**config.mk**
```make
export PLATFORM = asap7
export DESIGN_NAME = perceptron_classifier
export DESIGN_NICKNAME = d
export VERILOG_FILES = /design/src/rtl/perceptron_pkg.sv /design/src/rtl/perceptron_mac.sv /design/src/rtl/perceptron_classifier.sv
export SDC_FILE = /design/constraint.sdc
export NUM_CORES = 1
export LEC_CHECK = 0
export BUFFER_PORTS_ARGS = -buffer_cell BUFx2_ASAP7_75t_R
export CAP_MARGIN = 20
export CORE_MARGIN = 1
export CORE_UTILIZATION = 35
export CORNER = BC
export DETAILED_ROUTE_END_ITERATION = 8
export GPL_ROUTABILITY_DRIVEN = 0
export PLACE_DENSITY = 0.51
export SLEW_MARGIN = 30
export SYNTH_ARGS = -nofsm -noshare
export SYNTH_HDL_FRONTEND = slang
export SYNTH_SLANG_ARGS = --single-unit
```
**constraint.sdc**
```tcl
# times in ps, capacitances in fF
create_clock -name clk -period 1880 [get_ports clk]
set_clock_uncertainty 20 [all_clocks]
set_input_delay 376 -clock clk [delete_from_list [all_inputs] [get_ports clk]]
set_output_delay 376 -clock clk [all_outputs]
set_load 2 [all_outputs]
```
**src/rtl/perceptron_pkg.sv**
```systemverilog
// Shared types, default sizes and arithmetic helpers for the perceptron classifier.
// PERCEPTRON_SAT_EN (see perceptron_mac) selects saturating accumulation.
package perceptron_pkg;

    typedef enum logic [1:0] {
        IDLE = 2'd0,
        MAC  = 2'd1,
        CMP  = 2'd2,
        DONE = 2'd3
    } state_t;

    localparam int NUM_FEATURES_DEF = 7;
    localparam int NUM_CLASSES_DEF  = 10;
    localparam int FEAT_W_DEF       = 4;
    localparam int WGT_W_DEF        = 4;
    localparam int ACC_W_DEF        = 12;

    localparam int CLS_W  = $clog2(NUM_CLASSES_DEF);
    localparam int ADDR_W = $clog2(NUM_CLASSES_DEF * NUM_FEATURES_DEF);
    localparam int FIDX_W = $clog2(NUM_FEATURES_DEF);

    // Add and clamp to the signed range of a 'width'-bit accumulator.
    function automatic int sat_add(input int a, input int b, input int width);
        int sum;
        int hi;
        int lo;
        sum = a + b;
        hi  = (1 << (width - 1)) - 1;
        lo  = -(1 << (width - 1));
        if (sum > hi)
            sat_add = hi;
        else if (sum < lo)
            sat_add = lo;
        else
            sat_add = sum;
    endfunction

endpackage

```
**src/rtl/perceptron_mac.sv**
```systemverilog
// Registered signed multiply-accumulate: unsigned feature x signed weight.
// PERCEPTRON_SAT_EN defined: clamp at the ACC_W signed limits; otherwise wrap.
module perceptron_mac
    import perceptron_pkg::*;
#(
    parameter int FEAT_W = FEAT_W_DEF,
    parameter int WGT_W  = WGT_W_DEF,
    parameter int ACC_W  = ACC_W_DEF
) (
    input  logic                     clk,
    input  logic                     rst_n,
    input  logic                     en,
    input  logic                     load,
    input  logic [FEAT_W-1:0]        feat,
    input  logic signed [WGT_W-1:0]  wgt,
    output logic signed [ACC_W-1:0]  acc
);

    int prod;
    int base;
    logic signed [ACC_W-1:0] acc_next;

    // Products are formed at full int width, so the sign extension happens before the add.
    always_comb begin
        prod = int'($signed({1'b0, feat})) * int'(wgt);
        base = load ? 0 : int'(acc);
`ifdef PERCEPTRON_SAT_EN
        acc_next = ACC_W'(sat_add(base, prod, ACC_W));
`else
        acc_next = ACC_W'(base + prod);
`endif
    end

    always_ff @(posedge clk or negedge rst_n) begin
        if (!rst_n)
            acc <= '0;
        else if (en)
            acc <= acc_next;
    end

endmodule

```
**src/rtl/perceptron_classifier.sv**
```systemverilog
// Multi-class perceptron: serial per-class MAC over a latched feature vector, argmax output.
// Optional macro PERCEPTRON_SAT_EN enables saturating accumulation inside perceptron_mac.
module perceptron_classifier
    import perceptron_pkg::*;
#(
    parameter int NUM_FEATURES = NUM_FEATURES_DEF,
    parameter int NUM_CLASSES  = NUM_CLASSES_DEF,
    parameter int FEAT_W       = FEAT_W_DEF,
    parameter int WGT_W        = WGT_W_DEF,
    parameter int ACC_W        = ACC_W_DEF
) (
    input  logic                                        clk,
    input  logic                                        rst_n,
    input  logic                                        in_valid,
    output logic                                        in_ready,
    input  logic [NUM_FEATURES*FEAT_W-1:0]              in_features,
    input  logic                                        wr_en,
    output logic                                        wr_ready,
    input  logic [$clog2(NUM_CLASSES*NUM_FEATURES)-1:0] wr_addr,
    input  logic signed [WGT_W-1:0]                     wr_data,
    output logic                                        out_valid,
    input  logic                                        out_ready,
    output logic [$clog2(NUM_CLASSES)-1:0]              out_class,
    output logic signed [ACC_W-1:0]                     out_score,
    output logic                                        busy
);

    localparam int CLASS_W = $clog2(NUM_CLASSES);
    localparam int WADDR_W = $clog2(NUM_CLASSES * NUM_FEATURES);
    localparam int FSEL_W  = $clog2(NUM_FEATURES);
    localparam int NWGT    = NUM_CLASSES * NUM_FEATURES;

    state_t state, state_next;
    logic [CLASS_W-1:0] cls_idx;
    logic [FSEL_W-1:0] feat_idx;
    logic [NUM_FEATURES*FEAT_W-1:0] feat_latch;
    logic signed [WGT_W-1:0] wgt [NWGT];
    logic signed [ACC_W-1:0] acc;
    logic signed [ACC_W-1:0] best;
    logic [CLASS_W-1:0] best_cls;
    logic accept;
    logic last_feat;
    logic last_cls;
    logic [WADDR_W-1:0] rd_addr;
    logic [FEAT_W-1:0] feat_cur;

    assign busy      = (state == MAC) || (state == CMP);
    assign in_ready  = (state == IDLE) || ((state == DONE) && out_ready);
    assign wr_ready  = !busy;
    assign out_valid = (state == DONE);
    assign out_class = best_cls;
    assign out_score = best;
    assign accept    = in_valid && in_ready;
    assign last_feat = (feat_idx == FSEL_W'(NUM_FEATURES - 1));
    assign last_cls  = (cls_idx == CLASS_W'(NUM_CLASSES - 1));
    assign rd_addr   = WADDR_W'(int'(cls_idx) * NUM_FEATURES + int'(feat_idx));
    assign feat_cur  = feat_latch[int'(feat_idx)*FEAT_W +: FEAT_W];

    always_comb begin
        state_next = state;
        case (state)
            IDLE: if (accept) state_next = MAC;
            MAC:  if (last_feat) state_next = CMP;
            CMP:  state_next = last_cls ? DONE : MAC;
            DONE: if (out_ready) state_next = accept ? MAC : IDLE;
            default: state_next = IDLE;
        endcase
    end

    always_ff @(posedge clk or negedge rst_n) begin
        if (!rst_n)
            state <= IDLE;
        else
            state <= state_next;
    end

    // Sequencing, feature latch and argmax tracking.
    always_ff @(posedge clk or negedge rst_n) begin
        if (!rst_n) begin
            cls_idx    <= '0;
            feat_idx   <= '0;
            feat_latch <= '0;
            best       <= '0;
            best_cls   <= '0;
        end else begin
            if (accept) begin
                cls_idx    <= '0;
                feat_idx   <= '0;
                feat_latch <= in_features;
            end else if (state == MAC) begin
                feat_idx <= last_feat ? '0 : feat_idx + 1'b1;
            end else if (state == CMP) begin
                // Strict compare keeps the lowest class index on ties.
                if ((cls_idx == '0) || (acc > best)) begin
                    best     <= acc;
                    best_cls <= cls_idx;
                end
                if (!last_cls)
                    cls_idx <= cls_idx + 1'b1;
            end
        end
    end

    always_ff @(posedge clk or negedge rst_n) begin
        if (!rst_n) begin
            for (int i = 0; i < NWGT; i++)
                wgt[i] <= '0;
        end else if (wr_en && wr_ready && (int'(wr_addr) < NWGT)) begin
            wgt[wr_addr] <= wr_data;
        end
    end

    perceptron_mac #(
        .FEAT_W(FEAT_W),
        .WGT_W (WGT_W),
        .ACC_W (ACC_W)
    ) u_mac (
        .clk  (clk),
        .rst_n(rst_n),
        .en   (state == MAC),
        .load (feat_idx == '0),
        .feat (feat_cur),
        .wgt  (wgt[rd_addr]),
        .acc  (acc)
    );

endmodule

```
==> results of run 1 <==
how the worst max path moves through the flow:
stage	from	end	slack, ps	cells after the start
2_1_floorplan	cls_idx[1]	u_mac.acc[11]	944	28
3_3_place_gp	cls_idx[0]	u_mac.acc[11]	731	28
3_5_place_dp	cls_idx[0]	u_mac.acc[11]	715	28
4_1_cts	cls_idx[0]	u_mac.acc[11]	711	28
5_1_grt	cls_idx[0]	u_mac.acc[7]	651	28
6_report	cls_idx[0]	u_mac.acc[11]	699	28
placed cells by master, fill, tap and decap left out, types with 19 or more instances in the layout:
cell type	Yosys	final
AND2x2	146	146
DFFASRHQNx1	345	345
AND4x1	19	19
INVx1	99	99
OR3x1	61	61
AND3x1	101	101
OA211x2	53	53
XNOR2x2	23	23
AO221x1	43	43
OA21x2	48	48
BUFx2	150	66
NOR2x1	323	323
AO21x1	446	446
NAND2x1	88	88
BUFx16f	0	25
TIEHIx1	1	345
cell families after synthesis:
| kind of cell | Yosys count | synth area share, % |
|---|---|---|
| compound gates | 674 | 23.3 |
| xor+xnor | 35 | 1.91 |
| fa+ha+maj | 26 | 1.46 |
| buf+inv | 262 | 5.61 |
| flops | 345 | 44.4 |
| other cells | 1 | 0.0149 |
| simple gates | 770 | 23.3 |
state kept, by name, summed over array words and instances (netlist names):
name,count
wgt,280
out_score,12
feat_latch,28
u_mac.acc,12
out_class,4
state,2
feat_idx,3
cls_idx,4
area by class of cell:
cell class / count / area share (%)
Multi-Input combinational cell: 1505 / 45.7
Sequential cell: 345 / 40.6
Tie cell: 345 / 4.68
Timing Repair Buffer: 85 / 2.76
Tap cell: 268 / 2.42
Clock buffer: 30 / 2.37
Inverter: 100 / 1.36
Clock inverter: 4 / 0.167
worst reg2reg max path: cells and delay by family, from the launching register on:
family | cells | stage delay (ps)
buffers and inverters | 4 | 200
XOR/XNOR | 2 | 60
adder cells (fa/ha/maj) | 8 | 441
AND/OR/NAND/NOR | 7 | 159
flip-flops | 1 | 106
AO/OA/AOI/OAI | 7 | 180
per-layer routing:
metal  up-vias  wire length, µm  track usage, %
M2       12400             3140            23.3
M7           -                0               0
M3        1181             3680            18.6
M1        7434                -               -
M4          79              617            1.46
M5           0              119            1.05
M6           0                0               0
through the flow:
step / util [%] / instance area, µm² / worst slack [ps] / std cells
4_1_cts: 38.3 / 320 / 711 / 2675
2_1_floorplan: - / 310 / 944 / 2457
6_report: 38.5 / 322 / 699 / 2682
3_3_place_gp: 37.2 / 311 / 731 / 2637
3_5_place_dp: 37.3 / 312 / 715 / 2641
5_1_grt: 38.5 / 322 / 651 / 2682
==> key figures, run 1 <==
Outcome
  • Status: complete, no violations

Job
  • # Max-Cap Violations: 0

Critical path
  • Critical path class: reg2reg
  • Worst setup EP type: flop
  • Worst R2R Setup Slack: 699 ps
  • Most frequent CP cell: FAx1
  • Worst setup SP type: flop
  • Worst r2r dst: u_mac.acc[11]
  • Worst Path Max Fanout: 54
  • Slowest stage delay, CP: 106 ps
  • Slowest CP cell: DFFASRHQNx1
  • CP required: 1915 ps
  • Crit-path leading delay family: adder cells
  • Worst r2r src: cls_idx[0]
  • Buffers & Inverters on Critical Path: 4
  • Arrival time worst endpoint: 1216 ps
  • Reg2Reg Depth: 28

GRT
  • Gr ovfl total: 0
  • Tot GR Track Use: 9.13%
  • Vias in the first global route: 18,100
  • First-pass GRT wire length: 11,100 µm
  • Largest net degree at the start of global routing: 130

Detailed routing
  • Vias: 21,100
  • DRC errors left: 0
  • Via-to-Cell Ratio: 7.87
  • Routed len/inst: 2.82 µm
  • First-pass iteration count of the detailed router: 4
  • Number of routed nets with antenna violations: 0
  • DRT iter0 DRCs: 587
  • Drt total wl: 7550 µm

Clock tree
  • Clk buf depth: 3
  • Clk pin slew, worst setup/hold paths: 15 ps
  • Hold_buf cts: 0
  • Cts bufs inserted: 20
  • Post-CTS Setup Inserts: 0
  • Clock latency on the worst-skew pair: 73 ps
  • TritonCTS clock tree: built
  • Post-CTS Resized: 0
  • CTS Sinks: 345
  • CTS root buffer: BUFx8
  • H-Tree Depth: 1

Synth
  • Sequential-to-total area share from yosys stat: 44.4%
  • Post-synth top cells: 446 x AO21x1, 345 x DFFASRHQNx1, 323 x NOR2x1
  • Post-synth top area cell: DFFASRHQNx1
  • Synth warnings: 1
  • Cell count after synthesis: 2,113
  • Yosys cell types: 48
  • Share of the synthesized area in the top cell type: 44.4%
  • Cell Area, Synth: 295 µm²
  • Ys flop type: DFFASRHQNx1
  • #FFs+latches synth: 345
  • Top-count cell post-synth: AO21x1
  • Syn Area/Cell: 0.139 µm²
  • Area contributors post-synth: DFFASRHQNx1 44%, AO21x1 13%, NOR2x1 9.6%, AND2x2 4.3%, BUFx2 3.7%
  • Asr flop ratio synth: 100%

Timing
  • RSZ-0062 raised after global routing: false
  • Crit share post-route: 62.8%
  • Final setup fails: 0
  • Max Transition Viols Final: 0
  • Worst Tran Pin Value: 196 ps
  • Setup tns final: 0 ps
  • WHS: 26.4 ps
  • Final min period: 1181 ps
  • Slew headroom: 38.8%
  • Max Clock Freq: 0.847 GHz
  • Final hold viol count: 0

Cells and area
  • Multi-input logic area: 147 µm²
  • Ratio of cells with drive above 1 in the final layout: 18.5%
  • Fill cells: 4,049
  • Area Overhead vs Synth: 9.44%
  • Antenna Cells: 0
  • Reg area: 131 µm²
  • Net count, final: 2,458

Min path
  • Worst Hold End: u_mac.acc[11]
  • Hold Path Cell Cnt: 1
  • Hold_sp: u_mac.acc[11]
  • Hold Crit Class: reg2reg

Die
  • Chip height: 31.0 µm
  • Core ar.: 836 µm²
  • Starting Density: 35.2%
  • Ports: 64
  • FP Rows: 107
  • Die Width: 31.0 µm
  • Die area: 961 µm²

Placement
  • Port bufs: 63
  • Post-DP HPWL: 4800 µm
Power of run 1 is not shown: default switching activity piles up to over one toggle a cycle in this logic, so the estimate is an artifact.
==> run 2, diff against run 1 <==
--- a/config.mk
+++ b/config.mk
@@ -12,7 +12,7 @@
 export CORNER = BC
 export DETAILED_ROUTE_END_ITERATION = 8
 export GPL_ROUTABILITY_DRIVEN = 0
-export PLACE_DENSITY = 0.51
+export PLACE_DENSITY = 0.53
 export SLEW_MARGIN = 30
 export SYNTH_ARGS = -nofsm -noshare
 export SYNTH_HDL_FRONTEND = slang
==> constraint.sdc (replaced) <==
# times in ps, capacitances in fF
create_clock -name clk -period 1070 [get_ports clk]
set_clock_uncertainty 20 [all_clocks]
set_input_delay 214 -clock clk [delete_from_list [all_inputs] [get_ports clk]]
set_output_delay 214 -clock clk [all_outputs]
set_load 2 [all_outputs]
==> run 2 against run 1 <==
Final cell count rose by 0.34%. Worst hold slack improved by 0.070 ps. Die area did not move. Highest routed layer is now M7. Count of clock-buffer cells in the layout fell by 1. Worst setup slack got worse by 610 ps. Sequential share of layout area fell by 0.077 points. First-iteration DRC count rose by 16%.
==> key figures, run 2 (synthesis results as in run 1) <==
GRT
  • Gr ovfl total: 0 (unchanged)
  • First-pass GRT wire length: 11,100 µm (about the same)
  • Largest net degree at the start of global routing: 113 (-13%)
  • Tot GR Track Use: 9.08% (-0.053 points)
  • Vias in the first global route: 18,400 (+1.5%)

Detailed routing
  • Drt total wl: 7480 µm (-0.90%)
  • M3 WL: 3680 µm (about the same)
  • Routed len/inst: 2.78 µm (-1.2%)
  • Number of routed nets with antenna violations: 0 (unchanged)
  • First-pass iteration count of the detailed router: 4 (unchanged)
  • DRT iter0 DRCs: 678 (+16%)
  • Vias: 21,100 (-0.12%)
  • M4 Wirelength: 589 µm (-4.5%)
  • Via-to-Cell Ratio: 7.83 (-0.46%)
  • M2 Routed Length: 3090 µm (-1.3%)
  • DRC errors left: 0 (unchanged)

Job
  • # Max-Cap Violations: 0 (unchanged)

Cells and area
  • Largest regs: wgt x280, feat_latch x28
  • Reg area: 131 µm² (unchanged)
  • Multi-input logic area: 147 µm² (unchanged)
  • Post-Layout Cell Count: 2,691 (+0.34%)
  • Area Overhead vs Synth: 9.65%
  • Fill cells: 4,040 (-0.22%)
  • Most frequent cells in the layout: 446 x AO21x1, 345 x DFFASRHQNx1, 345 x TIEHIx1
  • Max reg flops: 280 (unchanged)
  • Biggest register: wgt
  • Net count, final: 2,464 (+0.24%)
  • Antenna Cells: 0 (unchanged)
  • Ratio of cells with drive above 1 in the final layout: 18.8% (+0.30 points)
  • Commonest non-fill, non-tap cell in the layout: AO21x1
  • Fin area: 323 µm² (+0.19%)

Critical path
  • Worst setup EP type: flop
  • Worst setup SP type: flop
  • Buffers & Inverters on Critical Path: 4 (unchanged)
  • Crit-path leading delay family: adder cells
  • Slowest CP cell: FAx1
  • Worst Path Max Fanout: 53 (-1.9%)
  • CP required: 1105 ps (-810 ps)
  • Slowest stage delay, CP: 86 ps (-20 ps)
  • Critical path class: reg2reg
  • Arrival time worst endpoint: 1017 ps (-199 ps)
  • Most frequent CP cell: FAx1

Die
  • Die area: 961 µm² (unchanged)
  • Core ar.: 836 µm² (unchanged)
  • Starting Density: 35.2% (unchanged)
  • Chip height: 31.0 µm (unchanged)
  • Die Width: 31.0 µm (unchanged)
  • FP Rows: 107 (unchanged)
  • Ports: 64 (unchanged)

Timing
  • Crit share post-route: 91.8% (+29 points)
  • Max Clock Freq: 1.02 GHz (+20%)
  • RSZ-0062 raised after global routing: false
  • Worst Tran Pin Value: 193 ps (-2.44 ps)
  • Final min period: 982 ps (-199 ps)
  • Final setup fails: 0 (unchanged)
  • Final hold viol count: 0 (unchanged)
  • Setup tns final: 0 ps (unchanged)
  • Max Transition Viols Final: 0 (unchanged)
  • Slew headroom: 39.5% (+0.76 points)

Placement
  • Port bufs: 63 (unchanged)
  • Dpl cell area: 313 µm² (+0.27%)
  • Post-DP HPWL: 4910 µm (+2.5%)
  • Number of cells after detailed placement: 2,650 (+0.34%)

Clock tree
  • Post-CTS Resized: 0 (unchanged)
  • Post-CTS Setup Inserts: 0 (unchanged)
  • Cts bufs inserted: 21 (+5.0%)
  • Clk pin slew, worst setup/hold paths: 15 ps (about the same)
  • Clk buf depth: 3 (unchanged)
  • TritonCTS clock tree: built
  • CTS root buffer: BUFx8
  • Clock latency on the worst-skew pair: 74 ps (about the same)
  • H-Tree Depth: 1 (unchanged)
  • Hold_buf cts: 0 (unchanged)
  • CTS Sinks: 345 (unchanged)

Outcome
  • Status: complete, no violations

Min path
  • Hold Crit Class: reg2reg
run 2: layout make-up:
type | count | share of cell area (%)
tie cells | 345 | 4.67
well taps | 268 | 2.42
clock inverters | 9 | 0.415
inverters | 100 | 1.36
multi-input cells | 1505 | 45.6
repair buffers | 90 | 2.65
clock buffers | 29 | 2.41
flip-flops and latches | 345 | 40.5
run 2: through the flow:
step           util [%]  worst slack (ps)  hold WS (ps)
4_1_cts            38.5              95.9          26.6
2_1_floorplan         -               134          24.3
3_3_place_gp       37.3               109          25.9
5_1_grt            38.6              54.4          27.9
6_report           38.6              88.1          26.5
3_5_place_dp       37.4              98.8          26.4
run 2: final timing paths:
check                      slack [ps]           from  cells past startpoint       endpoint
setup / recovery                   88     cls_idx[1]                     28  u_mac.acc[11]
hold / removal                     26  u_mac.acc[11]                      1  u_mac.acc[11]
setup reg to reg                   88     cls_idx[1]                     28  u_mac.acc[11]
hold reg to reg                    26  u_mac.acc[11]                      1  u_mac.acc[11]
max in group asynchronous         733          rst_n                      3        wgt[65]
min in group asynchronous         124          rst_n                      1   out_score[7]
run 2: layer usage:
| layer | track usage, % | share of wire [%] | up-vias |
|---|---|---|---|
| M4 | 1.44 | 7.9 | 80 |
| M7 | 0 | 0.13 | - |
| M5 | 1.08 | 1.5 | 11 |
| M6 | 0 | 0.027 | 5 |
| M3 | 18.5 | 49 | 1213 |
| M2 | 23.2 | 41 | 12300 |
| M1 | - | - | 7449 |
Power of run 2 is left out for the same reason.
